[src/rtl/cache_mem_arbiter_if.sv]
// ============================================================================
// Module   : cache_mem_arbiter_if
// Brief    : I-cache / D-cache miss ports and cacheline-adaptor port bundle.
// Revision : 1.0 - initial release
// ============================================================================
`timescale 1ns/1ps
`default_nettype none

interface cache_mem_arbiter_if #(
    parameter int LINE_W = 256,
    parameter int ADDR_W = 32
);
    logic [ADDR_W-1:0] i_addr_i;
    logic              i_read_i;
    logic [LINE_W-1:0] i_line_o;
    logic              i_resp_o;

    logic [ADDR_W-1:0] d_addr_i;
    logic              d_read_i;
    logic              d_write_i;
    logic [LINE_W-1:0] d_line_i;
    logic [LINE_W-1:0] d_line_o;
    logic              d_resp_o;

    logic [ADDR_W-1:0] mem_addr_o;
    logic              mem_read_o;
    logic              mem_write_o;
    logic [LINE_W-1:0] mem_line_o;
    logic [LINE_W-1:0] mem_line_i;
    logic              mem_resp_i;

    // Arbiter view
    modport master (
        input  i_addr_i, i_read_i, d_addr_i, d_read_i, d_write_i, d_line_i,
               mem_line_i, mem_resp_i,
        output i_line_o, i_resp_o, d_line_o, d_resp_o,
               mem_addr_o, mem_read_o, mem_write_o, mem_line_o
    );

    // Cache / adaptor view
    modport slave (
        output i_addr_i, i_read_i, d_addr_i, d_read_i, d_write_i, d_line_i,
               mem_line_i, mem_resp_i,
        input  i_line_o, i_resp_o, d_line_o, d_resp_o,
               mem_addr_o, mem_read_o, mem_write_o, mem_line_o
    );
endinterface

`default_nettype wire

[src/rtl/cache_mem_arbiter.sv]
// ============================================================================
// Module   : cache_mem_arbiter
// Brief    : Round-robin arbiter sharing one cacheline adaptor between the
//            I-cache and D-cache. Optional macro ARB_PERF_CNT_EN adds grant
//            and contention counters.
// Revision : 1.0 - initial release
// ============================================================================
`timescale 1ns/1ps
`default_nettype none

module cache_mem_arbiter #(
    parameter int LINE_W = 256,
    parameter int ADDR_W = 32
) (
    input  logic                 clk,
    input  logic                 rst,
`ifdef ARB_PERF_CNT_EN
    output logic [31:0]          i_grant_cnt_o,
    output logic [31:0]          d_grant_cnt_o,
    output logic [31:0]          contend_cnt_o,
`endif
    cache_mem_arbiter_if.master  bus
);

    typedef enum logic [1:0] {
        S_IDLE    = 2'd0,
        S_SERVE_I = 2'd1,
        S_SERVE_D = 2'd2,
        S_RECOVER = 2'd3
    } state_t;

    state_t            r_state;
    logic              r_last_d;
    logic [ADDR_W-1:0] r_addr;
    logic [LINE_W-1:0] r_line;
    logic              r_mem_read;
    logic              r_mem_write;

    logic w_i_req;
    logic w_d_req;
    logic w_grant_i;
    logic w_grant_d;
    logic w_busy;

    assign w_i_req   = bus.i_read_i;
    assign w_d_req   = bus.d_read_i | bus.d_write_i;
    // On a tie, the side that did not win last time gets the line
    assign w_grant_i = (r_state == S_IDLE) & w_i_req & (~w_d_req | r_last_d);
    assign w_grant_d = (r_state == S_IDLE) & w_d_req & (~w_i_req | ~r_last_d);
    assign w_busy    = r_mem_read | r_mem_write;

    always_ff @(posedge clk) begin
        if (rst) begin
            r_state     <= S_IDLE;
            r_last_d    <= 1'b1;
            r_addr      <= '0;
            r_line      <= '0;
            r_mem_read  <= 1'b0;
            r_mem_write <= 1'b0;
        end else begin
            case (r_state)
                S_IDLE: begin
                    if (w_grant_i) begin
                        r_state     <= S_SERVE_I;
                        r_last_d    <= 1'b0;
                        r_addr      <= bus.i_addr_i;
                        r_line      <= '0;
                        r_mem_read  <= 1'b1;
                        r_mem_write <= 1'b0;
                    end else if (w_grant_d) begin
                        r_state     <= S_SERVE_D;
                        r_last_d    <= 1'b1;
                        r_addr      <= bus.d_addr_i;
                        r_line      <= bus.d_write_i ? bus.d_line_i : '0;
                        r_mem_read  <= ~bus.d_write_i;
                        r_mem_write <= bus.d_write_i;
                    end
                end
                S_SERVE_I, S_SERVE_D: begin
                    if (bus.mem_resp_i) begin
                        r_state     <= S_RECOVER;
                        r_mem_read  <= 1'b0;
                        r_mem_write <= 1'b0;
                    end
                end
                S_RECOVER: begin
                    r_state <= S_IDLE;
                end
                default: begin
                    r_state <= S_IDLE;
                end
            endcase
        end
    end

    // Adaptor side only sees latched values while a transaction is open
    assign bus.mem_addr_o  = w_busy ? r_addr : '0;
    assign bus.mem_read_o  = r_mem_read;
    assign bus.mem_write_o = r_mem_write;
    assign bus.mem_line_o  = r_mem_write ? r_line : '0;

    always_comb begin
        bus.i_resp_o = 1'b0;
        bus.i_line_o = '0;
        bus.d_resp_o = 1'b0;
        bus.d_line_o = '0;
        if (bus.mem_resp_i) begin
            if (r_state == S_SERVE_I) begin
                bus.i_resp_o = 1'b1;
                bus.i_line_o = bus.mem_line_i;
            end else if (r_state == S_SERVE_D) begin
                bus.d_resp_o = 1'b1;
                bus.d_line_o = bus.mem_line_i;
            end
        end
    end

`ifdef ARB_PERF_CNT_EN
    logic [31:0] r_i_grant_cnt;
    logic [31:0] r_d_grant_cnt;
    logic [31:0] r_contend_cnt;

    always_ff @(posedge clk) begin
        if (rst) begin
            r_i_grant_cnt <= '0;
            r_d_grant_cnt <= '0;
            r_contend_cnt <= '0;
        end else begin
            if (w_grant_i) begin
                r_i_grant_cnt <= r_i_grant_cnt + 32'd1;
            end
            if (w_grant_d) begin
                r_d_grant_cnt <= r_d_grant_cnt + 32'd1;
            end
            if ((r_state == S_IDLE) && w_i_req && w_d_req) begin
                r_contend_cnt <= r_contend_cnt + 32'd1;
            end
        end
    end

    assign i_grant_cnt_o = r_i_grant_cnt;
    assign d_grant_cnt_o = r_d_grant_cnt;
    assign contend_cnt_o = r_contend_cnt;
`endif

endmodule

`default_nettype wire
[src/flat_wrapper.sv]
// flat-port wrapper written by rule: the top's interface ports become plain ports
module cache_mem_arbiter_flat 
#(
    parameter int LINE_W = 256,
    parameter int ADDR_W = 32
)
  (clk, rst, bus_i_addr_i, bus_i_read_i, bus_d_addr_i, bus_d_read_i, bus_d_write_i, bus_d_line_i, bus_mem_line_i, bus_mem_resp_i, bus_i_line_o, bus_i_resp_o, bus_d_line_o, bus_d_resp_o, bus_mem_addr_o, bus_mem_read_o, bus_mem_write_o, bus_mem_line_o);
  cache_mem_arbiter_if #(.LINE_W(LINE_W), .ADDR_W(ADDR_W)) bus_i ();
  input  logic clk;
  input  logic rst;
  input wire logic [$bits(bus_i.i_addr_i)-1:0] bus_i_addr_i;
  input wire logic [$bits(bus_i.i_read_i)-1:0] bus_i_read_i;
  input wire logic [$bits(bus_i.d_addr_i)-1:0] bus_d_addr_i;
  input wire logic [$bits(bus_i.d_read_i)-1:0] bus_d_read_i;
  input wire logic [$bits(bus_i.d_write_i)-1:0] bus_d_write_i;
  input wire logic [$bits(bus_i.d_line_i)-1:0] bus_d_line_i;
  input wire logic [$bits(bus_i.mem_line_i)-1:0] bus_mem_line_i;
  input wire logic [$bits(bus_i.mem_resp_i)-1:0] bus_mem_resp_i;
  output wire logic [$bits(bus_i.i_line_o)-1:0] bus_i_line_o;
  output wire logic [$bits(bus_i.i_resp_o)-1:0] bus_i_resp_o;
  output wire logic [$bits(bus_i.d_line_o)-1:0] bus_d_line_o;
  output wire logic [$bits(bus_i.d_resp_o)-1:0] bus_d_resp_o;
  output wire logic [$bits(bus_i.mem_addr_o)-1:0] bus_mem_addr_o;
  output wire logic [$bits(bus_i.mem_read_o)-1:0] bus_mem_read_o;
  output wire logic [$bits(bus_i.mem_write_o)-1:0] bus_mem_write_o;
  output wire logic [$bits(bus_i.mem_line_o)-1:0] bus_mem_line_o;
  assign bus_i.i_addr_i = bus_i_addr_i;
  assign bus_i.i_read_i = bus_i_read_i;
  assign bus_i.d_addr_i = bus_d_addr_i;
  assign bus_i.d_read_i = bus_d_read_i;
  assign bus_i.d_write_i = bus_d_write_i;
  assign bus_i.d_line_i = bus_d_line_i;
  assign bus_i.mem_line_i = bus_mem_line_i;
  assign bus_i.mem_resp_i = bus_mem_resp_i;
  assign bus_i_line_o = bus_i.i_line_o;
  assign bus_i_resp_o = bus_i.i_resp_o;
  assign bus_d_line_o = bus_i.d_line_o;
  assign bus_d_resp_o = bus_i.d_resp_o;
  assign bus_mem_addr_o = bus_i.mem_addr_o;
  assign bus_mem_read_o = bus_i.mem_read_o;
  assign bus_mem_write_o = bus_i.mem_write_o;
  assign bus_mem_line_o = bus_i.mem_line_o;
  cache_mem_arbiter #(.LINE_W(LINE_W), .ADDR_W(ADDR_W)) u_core (.clk(clk), .rst(rst), .bus(bus_i));
endmodule
[config.mk]
export PLATFORM = asap7
export DESIGN_NAME = cache_mem_arbiter_flat
export DESIGN_NICKNAME = d
export VERILOG_FILES = /design/src/rtl/cache_mem_arbiter_if.sv /design/src/rtl/cache_mem_arbiter.sv /design/src/flat_wrapper.sv
export SDC_FILE = /design/constraint.sdc
export NUM_CORES = 1
export LEC_CHECK = 0
export ABC_AREA = 1
export BUFFER_PORTS_ARGS = -buffer_cell BUFx4_ASAP7_75t_R
export CAP_MARGIN = 20
export CORE_AREA = 1.5 1.5 45.8 46
export CORNER = TC
export CTS_BUF_LIST = BUFx8_ASAP7_75t_R
export DETAILED_ROUTE_END_ITERATION = 8
export DIE_AREA = 0 0 47.3 47.5
export PLACE_DENSITY = 0.36
export SYNTH_ARGS = -nofsm -noshare
export SYNTH_HDL_FRONTEND = slang
export SYNTH_SLANG_ARGS = --single-unit
[constraint.sdc]
# times in ps, capacitances in fF
create_clock -name clk -period 622 [get_ports clk]
set_input_delay 31.1 -clock clk [delete_from_list [all_inputs] [get_ports clk]]
set_output_delay 31.1 -clock clk [all_outputs]
set_load 5 [all_outputs]
==> results.md, run 1 <==
* Area of combinational cells with multiple inputs at roughly 180 µm²
* TritonCTS clock tree: done
* Critical Path Max Stage Delay at 77 ps
* Port Buffer Count at 1,385
* Setup repair after global routing missed its margin: no
* Max H-tree Level at 2
* Resized cells post-CTS at 0
* Cell accounting for the most synthesized area: DFFHQNx1
* FF+latch count, synth at ~300
* Count of standard-cell rows at 164
* Cell area after placement at 424.8 µm²
* CTS buffer count at 43
* RR Startpoint: u_core.r_state[1]
* Synthesized area divided by synthesized cell count at 0.1274 µm²
* Overall die height at 47.50 µm
* Number of top-level pins at 1,386
* Die outline area at about 2200 µm²
* Total setup violations reported at the end of the flow at 0
* Normalized max-slew margin at between 10% and 20%
* Data arrival time at the worst-slack endpoint at slightly below 500 ps
* Peak supply drop at approximately 2400 µV
* Pre-Repair DR Iteration Count at 7
* Slowest stage cell on the critical path: DFFHQNx1
* Drt total wl at around 19,000 µm
* Required time reported for the critical path endpoint at between 500 and 600 ps
* Aggregate global-route resource usage at 9.781%
* # hold bufs at CTS at 748
* P per Cell Area at between 5000 and 6000 nW/µm²
* Setup crit start: u_core.r_state[0]
* Total congestion overflow after global routing at 0
* Portion of the post-synthesis area used by sequential elements at 29.70%
* Area growth syn-to-layout at 70.66%
* Critical path capture point type: output pin
* Core region area at between 1500 and 2000 µm²
* Number of DRC markers in iteration 0 at a little under 300
* Antenna cells at 0
* Total number of clock tree sinks at 293
* Total of warnings raised by yosys at 1
* Clock latency at the later pin of the worst-skew pair at approximately 90 ps
* Tightest Pin Transition at about 260 ps
* Syn_nets at 2,839
* Register area at between 80 and 90 µm²
* Final worst path period need at 527.6 ps
* Series of cell instances along the critical path: INVx1, AND3x1, BUFx10, BUFx24, AND2x2, BUFx4
* Average wire length per cell after detail routing at between 4 and 5 µm
* Post-detailed-route via-to-cell ratio at approximately 6.3
* Post-CTS setup-driven buffer insertion count at 0
* Fraction of layout instances using a drive strength above 1 at 70.30%
* Routed vias at 29,537
* Synth top area share at 29.70%
* Root buffer selected by CTS: BUFx8
* Final Net Count at 4,840
* Placer Congestion at 0.6295
* Worst Clk Skew at a little under 5 ps
* Number of slew-limit violations in the final report at 0
* Fin area at 490.9 µm²
* Final total negative setup slack at 0 ps
* Critical path class: register to output pin
* Final instance count without filler cells at between 4,000 and 5,000
* Number of placed instances with taps included at a little under 4,000
* Worst-case reg-to-reg path depth at 9
* Total standard cell area after synthesis at 287.6 µm²
* DRT antenna net count at 0
* Pin count of the biggest net entering global routing at 158
* Static leakage at 563.2 nW
* Max clock buf depth at 3
* Number of different library cells in the post-synthesis netlist at 24
* Critical Path Fanout Max at 104
* Starting Density at around 15%
* Capture point of the worst path: bus_i_line_o[252]
* M3 WL post-DR at 8067 µm
* Final HPWL from detailed placement at approximately 16,000 µm
* Type of element launching the critical path: register
* Vias in the first global route at between 20,000 and 30,000
* Endpoint of the worst-slack reg-to-reg timing path: u_core.r_addr[6]
* Reg2Reg Setup Slack at 215 ps
* Hold Crit Class: input port to register
* Filler Cell Count at 9,306
* Status: complete, no violations
* Number of cells produced by synthesis at 2,257
* Number of maximum-capacitance constraint violations at 0
* DRC viols at 0
* Reg clk slew, reported paths at 15 ps
* Fmax achieved at 1.895 GHz
* M4 Routed Length at about 2500 µm
* Top cells by area, synth: DFFHQNx1, AND2x2, NAND3x1
* Wire length of the first global-routing pass at between 20,000 and 25,000 µm
* Die width at about 47 µm
* Routed M2 length at 6157 µm
* Final worst path period share at 84.83%
* Number of endpoints with negative hold slack in the final report at 0
-- routing by layer --
metal  vias up  part of all wire [%]  track usage [%]
M4         918                    13            6.399
M6           2                     0                0
M2       15394                    32            17.13
M5           4                    12            6.987
M1       11191                     -                -
M7           -                     0                0
M3        2028                    42            18.07
-- worst min path at each step --
| stage | cells past startpoint | end | startpoint |
|---|---|---|---|
| global route | 4 | u_core.r_line[210] | bus_d_line_i[210] |
| CTS | 5 | u_core.r_line[16] | bus_d_line_i[16] |
| floorplan | 2 | u_core.r_addr[10] | bus_d_addr_i[10] |
| detailed placement | 3 | u_core.r_addr[17] | bus_d_addr_i[17] |
| finish | 4 | u_core.r_line[210] | bus_d_line_i[210] |
| global placement | 3 | u_core.r_addr[18] | bus_d_addr_i[18] |
-- cells in the final DEF (no fill, tap or decap), drive strengths merged, types with 2 or more instances in the layout --
cell and instances:
AO21 33, OR2 256, OAI21 6, NAND2 39, BUF 2230, OR3 2, AND2 514, AOI21 326
NAND3 256, NOR2 294, DFFHQN 293, AND3 2, INV 29
-- flip-flops by register name, indices dropped and copies added (netlist names) --
| name | cells |
|---|---|
| u_core.r_last_d | 1 |
| u_core.r_line | 256 |
| u_core.r_addr | 32 |
| u_core.r_state | 2 |
| u_core.bus.mem_read_o | 1 |
| u_core.bus.mem_write_o | 1 |
-- cells by family after synthesis --
| group | Yosys count | share of synthesized area, % |
|---|---|---|
| AOI/OAI and AO/OA | 366 | 14.53 |
| xor gates and xnor gates | 1 | 0.05576 |
| adders and majority gates | 1 | 0.04562 |
| buffers and inverters | 233 | 7.669 |
| DFF | 293 | 29.70 |
| and+or+nand+nor | 1363 | 48.00 |
-- where the power goes --
| group | internal, mW | leakage, nW | switching [mW] |
|---|---|---|---|
| combinational | 0.669 | 485 | 0.962 |
| clock | 0.298 | 13.5 | 0.235 |
| sequential | 0.706 | 65.0 | 0.0655 |
| total | 1.67 | 563 | 1.26 |
-- critical path, delay by kind of cell, from the launching register on --
family / cells / cell delay [ps]
DFF: 1 / 77
and+or+nand+nor: 2 / 88
buffers and inverters: 4 / 149
-- layout make-up --
type                            instances  share of cell area (%)
Tap cell                              411                   2.441
Timing Repair Buffer                 2176                   41.23
Clock inverter                         16                  0.1693
Clock buffer                           54                   1.925
Sequential cell                       293                   17.41
Inverter                               13                  0.1218
Multi-Input combinational cell       1731                   36.70
-- synth_stat cells --
master / n
XNOR2x2: 1
INVx1: 12
AND3x1: 2
BUFx6f: 9
AND2x4: 1
NOR2x2: 1
BUFx4f: 3
AOI21x1: 326
NAND3x1: 256
OR3x1: 2
BUFx2: 166
AO21x1: 33
AND2x2: 513
DFFHQNx1: 293
BUFx12f: 23
NOR2x1: 293
NAND2x2: 1
AOI211x1: 1
BUFx3: 19
OR2x2: 256
NAND2x1: 38
OAI21x1: 6
MAJx2: 1
INVx3: 1
-- metrics by stage --
step | power [mW] | setup slack, ps | hold slack (ps) | utilization [%]
floorplan | 1.887 | 356.5 | 39.43 | -
global placement | 2.301 | 229.5 | 65.04 | 21.66
detailed placement | 2.295 | 215.1 | 65.23 | 21.66
CTS | 2.963 | 109.2 | 0.1690 | 24.97
global route | 3.057 | 60.39 | 0.9903 | 25.04
finish | 2.937 | 94.39 | 7.521 | 25.04
(Power assumes the default switching activity.)
==> run 2, diff against run 1 <==
ABC_AREA = 0   (was 1)
CORE_AREA = 1.5 1.5 45.9 46.1   (was 1.5 1.5 45.8 46)
DIE_AREA = 0 0 47.4 47.6   (was 0 0 47.3 47.5)
PLACE_DENSITY = 0.34   (was 0.36)
clock period = 538 ps   (was 622 ps; I/O delays follow)
==> results.md, run 2 <==
* Status: complete, no violations
* Filler Cell Count at 9,317 (+0.12%)
* Data arrival time at the worst-slack endpoint at 445 ps (-52 ps)
* Type of element launching the critical path: register
* Overall die height at 47.60 µm (+0.21%)
* Syn_nets at 2,795 (-1.5%)
* Post-detailed-route via-to-cell ratio at 6.423 (+2.1%)
* Die width at 47.40 µm (+0.21%)
* Internal power at 1.620 mW (-3.2%)
* Synth top area share at 33.34% (+3.6 points)
* Post-synthesis share of cell area spent on and, or, nand and nor gates at 39.76% (-8.2 points)
* Count of standard-cell rows at 164 (unchanged)
* Tightest Pin Transition at 295.6 ps (+31.29 ps)
* Wire length of the first global-routing pass at 27,170 µm (+10%)
* Worst Clk Skew at 6.148 ps (+1.252 ps)
* Pre-Repair DR Iteration Count at 4 (-3)
* Leading cell type in the layout, fill and taps excluded: BUFx4
* Final worst path period share at 87.71%
* Average wire length per cell after detail routing at 4.789 µm (+18%)
* Total of warnings raised by yosys at 1 (unchanged)
* P per Cell Area at 5601 nW/µm² (-6.4%)
* Root buffer selected by CTS: BUFx8
* Number of endpoints with negative hold slack in the final report at 0 (unchanged)
* Static leakage at 533.4 nW (-5.3%)
* Routed M2 length at 7598 µm (+23%)
* Proportion of register bits with asynchronous set or reset after synthesis at 0% (unchanged)
* Drt total wl at 21,830 µm (+14%)
* Vias in the first global route at 26,732 (-6.8%)
* Total congestion overflow after global routing at 0 (unchanged)
* Placer Congestion at 0.7066 (+12%)
* Top cells by area, synth: DFFHQNx1, AND2x2, AO22x1
* Final HPWL from detailed placement at 18,700 µm (+17%)
* CTS buffer count at 43 (unchanged)
* Portion of total power attributed to sequential cells at 31.6% (+5.3 points)
* Critical path capture point type: output pin
* Total number of clock tree sinks at 293 (unchanged)
* Post-CTS setup-driven buffer insertion count at 0 (unchanged)
* # hold bufs at CTS at 640 (-14%)
* Final worst path period need at 471.9 ps
* Most frequent cells after synthesis: AND2x2, DFFHQNx1, NOR2x1, INVx1, AO22x1
* TritonCTS clock tree: done
* Cell with the most instances after synthesis: AND2x2
* Final standard cell utilization of the core at 23.10% (-1.9 points)
* Number of top-level pins at 1,386 (unchanged)
* Fmax achieved at 2.119 GHz
* Normalized max-slew margin at 7.625% (-9.8 points)
* Final instance count without filler cells at 4,558 (-2.9%)
* Hold Crit Class: input port to register
* Fraction of layout instances using a drive strength above 1 at 71.67% (+1.4 points)
* Number of slew-limit violations in the final report at 0 (unchanged)
* Max H-tree Level at 2 (unchanged)
* Area growth syn-to-layout at 77.17%
* Max clock buf depth at 3 (unchanged)
* Reg clk slew, reported paths at 14 ps (about the same)
* M4 Usage GRT at 11.24% (+4.8 points)
* Xor/xnor share of the synthesized area at 0% (-0.056 points)
* Required time reported for the critical path endpoint at 511 ps (-80 ps)
* Number of maximum-capacitance constraint violations at 0 (unchanged)
* Pin count of the biggest net entering global routing at 157 (-0.63%)
* Compound-Gate Fraction of Synth Area at 16.25% (+1.7 points)
* Portion of total power attributed to the clock network at 23.5% (+5.4 points)
* Die outline area at 2256 µm² (+0.42%)
* Register name with the most flops: u_core.r_line
* FF+latch count, synth at 293 (unchanged)
* Clock latency at the later pin of the worst-skew pair at 91 ps (about the same)
* Resized cells post-CTS at 0 (unchanged)
* Final total negative setup slack at 0 ps (unchanged)
* Port Buffer Count at 1,385 (unchanged)
* Critical path class: register to output pin
* Number of DRC markers in iteration 0 at 395 (+35%)
* Switching power of the nets at 0.9229 mW (-27%)
* Cell accounting for the most synthesized area: DFFHQNx1
* Starting Density at 13.04% (-1.6 points)
* Core region area at 1966 µm² (+0.24%)
* Aggregate global-route resource usage at 11.15% (+1.4 points)
* Sw frac at 36.29% (-6.7 points)
* Most congested layer reported by global routing: M2
* Peak supply drop at 1782 µV (-25%)
* Synthesized area divided by synthesized cell count at 0.1158 µm² (-9.1%)
* DRT antenna net count at 0 (unchanged)
* Post-placement worst setup slack at 195.7 ps (-19.38 ps)
* Fraction of power consumed by combinational cells at 44.9% (-11 points)
* M3 WL post-DR at 7940 µm (-1.6%)
* Final Net Count at 4,700 (-2.9%)
* Total standard cell area after synthesis at 256.3 µm² (-11%)
* Commonest non-fill, non-tap cells in the layout: BUFx4, AND2x2, BUFx2
* M3 Track Usage GR at 17.57% (-0.50 points)
* M2 Track Usage GR at 20.91% (+3.8 points)
* Setup repair after global routing missed its margin: no
* Post-synthesis share of cell area spent on full adders, half adders and majority gates at 0% (-0.046 points)
* Number of cells produced by synthesis at 2,213 (-1.9%)
* Combinational family with the most area after synthesis: simple AND/OR/NAND/NOR gates
* Routed vias at 29,277 (-0.88%)
* Biggest regs: u_core.r_line (256), u_core.r_addr (32), u_core.r_state (2)
* Antenna cells at 0 (unchanged)
* DRC viols at 0 (unchanged)
* Critical Path Fanout Max at 156 (+50%)
* M4 Routed Length at 4107 µm (+65%)
* Total setup violations reported at the end of the flow at 0 (unchanged)
* Number of placed instances with taps included at 3,844 (-0.75%)
* Final WS setup at 66.12 ps (-28.26 ps)
* Largest register FFs at 256 (unchanged)
* Top FF cell, synth: DFFHQNx1
* Number of different library cells in the post-synthesis netlist at 21 (-13%)
* Portion of the post-synthesis area used by sequential elements at 33.34% (+3.6 points)
## run 2: cell types whose count changed after synthesis, sizes merged, moves of 251 or more
cell	before	now
NAND3	256	0
INV	13	264
OR2	256	0
AND2	514	803
AO22	0	256
AOI21	326	2
## run 2: power groups by stage
stage / logic [mW] / registers (mW) / clock network [mW]
after global routing: 1.19 / 0.808 / 0.643
after detailed placement: 1.05 / 0.826 / 0
after CTS: 1.15 / 0.805 / 0.618
after floorplan: 0.668 / 0.817 / 0
final: 1.14 / 0.805 / 0.598
after global placement: 1.05 / 0.825 / 0
## run 2: path summary, 6_finish.rpt
check / slack, ps / endpoint / cells after the start / start
worst min register to register: 79 / u_core.r_last_d / 2 / u_core.r_last_d
worst max register to register: 191 / u_core.r_line[3] / 5 / u_core.r_state[1]
worst min-delay path: 11 / u_core.bus.mem_write_o / 5 / rst
worst max-delay path: 66 / bus_d_line_o[4] / 5 / u_core.r_state[1]
## run 2: cell families (layout without fill, tap and decap cells)
| family | after synthesis | count (layout) |
|---|---|---|
| AOI/OAI and AO/OA | 332 | 332 |
| buffers and inverters | 454 | 2388 |
| DFF | 293 | 293 |
| and+or+nand+nor | 1134 | 1134 |
## run 2: per-stage QoR
stage | hold WS (ps) | total power, mW | area, µm²
2_1_floorplan | 21.61 | 1.485 | 256.3
3_3_place_gp | 53.49 | 1.878 | 397.4
3_5_place_dp | 53.67 | 1.872 | 397.4
4_1_cts | 0.009298 | 2.576 | 454.0
5_1_grt | 1.368 | 2.643 | 454.0
6_report | 10.66 | 2.543 | 454.0
## run 2: per-layer routing
metal / vias up / part of all wire, %
M3: 2396 / 36
M7: - / 0.33
M2: 15296 / 35
M1: 10652 / -
M6: 8 / 0.0092
M5: 14 / 9.7
M4: 911 / 19
## run 2: area by class of cell
cell class	count	area, µm²	area share [%]
clock buffer	49	8.573	1.888
clock inverter	25	1.385	0.3051
inverter	264	11.59	2.553
multi-input combinational	1466	143.5	31.62
sequential	293	85.47	18.82
tap	411	11.98	2.640
timing repair buffer	2050	191.5	42.17
## run 2: critical path, cell delays in order, from the launching register on
cell      delay (ps)
DFFHQNx1          69
INVx1             25
AND3x1            42
BUFx10            42
AND2x2            51
BUFx4             31
==> run 3, diff against run 2 <==
clock period = 440 ps   (was 538 ps; I/O delays follow)
==> results.md, run 3 (synthesis results as in run 2) <==
* Status: complete, no violations
* Largest register FFs at 256 (unchanged)
* Slowest stage cell on the critical path: DFFHQNx1
* Die width at 47.40 µm (unchanged)
* DRC viols at 0 (unchanged)
* Port Buffer Count at 1,385 (unchanged)
* Final HPWL from detailed placement at 18,770 µm (+0.36%)
* Worst-case reg-to-reg path depth at 6 (+1)
* Peak supply drop at 2530 µV (+42%)
* TritonCTS clock tree: done
* Leading cell type in the layout, fill and taps excluded: BUFx4
* Reg clk slew, reported paths at 15 ps (about the same)
* Final standard cell utilization of the core at 23.85% (+0.75 points)
* Average wire length per cell after detail routing at 4.600 µm (-4.0%)
* Final Net Count at 4,886 (+4.0%)
* Routed vias at 30,119 (+2.9%)
* Count of standard-cell rows at 164 (unchanged)
* Number of top-level pins at 1,386 (unchanged)
* Drt total wl at 21,850 µm (about the same)
* Series of cell instances along the critical path: INVx1, AND3x2, BUFx10, AND2x2, BUFx4
* Total number of clock tree sinks at 293 (unchanged)
* Starting Density at 13.04% (unchanged)
* Worst Clk Skew at 3.894 ps (-2.254 ps)
* Pin count of the biggest net entering global routing at 109 (-31%)
* Vias in the first global route at 27,886 (+4.3%)
* Normalized max-slew margin at 28.06% (+20 points)
* Number of slew-limit violations in the final report at 0 (unchanged)
* Max H-tree Level at 2 (unchanged)
* Filler Cell Count at 9,629 (+3.3%)
* Register area at 85.47 µm² (unchanged)
* Data arrival time at the worst-slack endpoint at 391 ps (-54 ps)
* Final worst path period need at 413.3 ps
* Antenna cells at 0 (unchanged)
* Pre-Repair DR Iteration Count at 4 (unchanged)
* Hold Crit Class: input port to register
* Critical Path Fanout Max at 94 (-40%)
* Post-detailed-route via-to-cell ratio at 6.342 (-1.3%)
* Setup repair after global routing missed its margin: no
* Wire length of the first global-routing pass at 27,370 µm (+0.73%)
* Number of maximum-capacitance constraint violations at 0 (unchanged)
* Commonest non-fill, non-tap cells in the layout: BUFx4, BUFx2, AND2x2
* Register name with the most flops: u_core.r_line
* P per Cell Area at 6822 nW/µm² (+22%)
* Number of endpoints with negative hold slack in the final report at 0 (unchanged)
* Biggest regs: u_core.r_line (256), u_core.r_addr (32), u_core.r_state (2)
* Fmax achieved at 2.420 GHz
* Root buffer selected by CTS: BUFx8
* Number of buffers and inverters on the critical path at 3 (unchanged)
* Final worst path period share at 93.92%
* Aggregate global-route resource usage at 11.18% (+0.034 points)
* CTS buffer count at 45 (+4.7%)
* Depth of the worst hold-timing path at 5 (unchanged)
* Core region area at 1966 µm² (unchanged)
* Critical Path Max Stage Delay at 70 ps (+2 ps)
* Placer Congestion at 0.7376 (+4.4%)
* Static leakage at 555.0 nW (+4.1%)
* Worst path top cell family by delay: buffers and inverters
* Type of element launching the critical path: register
* Area growth syn-to-layout at 82.90%
* Number of gates on the worst path with buffers counted at 5 (unchanged)
* Area of combinational cells with multiple inputs at 143.6 µm² (about the same)
* Critical path capture point type: output pin
* Fraction of layout instances using a drive strength above 1 at 72.82% (+1.2 points)
* Max clock buf depth at 3 (unchanged)
* Clock latency at the later pin of the worst-skew pair at 92 ps (about the same)
* Total setup violations reported at the end of the flow at 0 (unchanged)
* Number of DRC markers in iteration 0 at 363 (-8.1%)
* Critical path class: register to output pin
* Total congestion overflow after global routing at 0 (unchanged)
* Required time reported for the critical path endpoint at 418 ps (-93 ps)
* Overall die height at 47.60 µm (unchanged)
* Die outline area at 2256 µm² (unchanged)
* Final total negative setup slack at 0 ps (unchanged)
* DRT antenna net count at 0 (unchanged)
* Tightest Pin Transition at 230.2 ps (-65.38 ps)
run 3: cell types whose count changed in the layout (fill, tap and decap cells not counted), moves of 2 or more:
cell / delta
BUFx2: +170
INVx1: +6
AND3x2: +2
BUFx3: +11
AND3x1: -2
INVx2: -2
BUFx6f: +3
BUFx8: +3
run 3: metal layers:
layer | global-route usage (%) | wire [µm]
M6 | 0 | 0
M7 | 0 | 8
M5 | 5.608 | 1916
M3 | 18.39 | 8274
M4 | 11.42 | 4087
M2 | 20.63 | 7558
run 3: worst paths after layout:
path	endpoint	startpoint	slack [ps]
max	bus_d_line_o[93]	u_core.r_state[1]	27
min	u_core.r_line[200]	bus_d_line_i[200]	6
max reg2reg	u_core.r_line[15]	u_core.r_state[1]	104
min reg2reg	u_core.r_last_d	u_core.r_last_d	78
run 3: per-stage QoR:
step	worst slack [ps]	total power [mW]	hold WS (ps)	cells	cell area [µm²]
detailed placement	90.85	2.287	47.71	3857	398.2
floorplan	181.5	1.816	16.71	2213	256.3
CTS	1.261	3.234	-20.02	4726	466.6
global placement	89.67	2.294	48.04	3857	398.2
finish	26.74	3.197	6.454	4749	468.7
global route	4.340	3.323	0.2026	4749	468.7
run 3: repair_timing:
| item | in CTS | in global routing |
|---|---|---|
| setup buffers | 0 | 0 |
| setup endpoints to repair | 140 | 260 |
| hold buffers | 788 | 22 |
| hold endpoints to repair | 291 | 17 |
| resized for setup | 5 | 2 |
| gates cloned | 0 | 0 |
run 3: cell type report:
cell class                 instances  share of cell area [%]
clock buffer                      52                   1.941
sequential                       293                   18.24
clock inverter                    29                  0.3702
timing repair buffer            2234                   43.78
inverter                         264                   2.473
multi-input combinational       1466                   30.64
tap                              411                   2.557
run 3: where the power goes:
| group | switching, mW | internal [mW] | total (mW) |
|---|---|---|---|
| Combinational | 0.736 | 0.711 | 1.45 |
| Sequential | 0.0676 | 0.923 | 0.990 |
| Clock | 0.346 | 0.413 | 0.760 |
| Total | 1.15 | 2.05 | 3.20 |
run 3: worst min-delay path, cell delays in order:
cell and delay, ps:
BUFx2 17, BUFx4 25, BUFx2 18, AO22x1 18, AND2x4 17
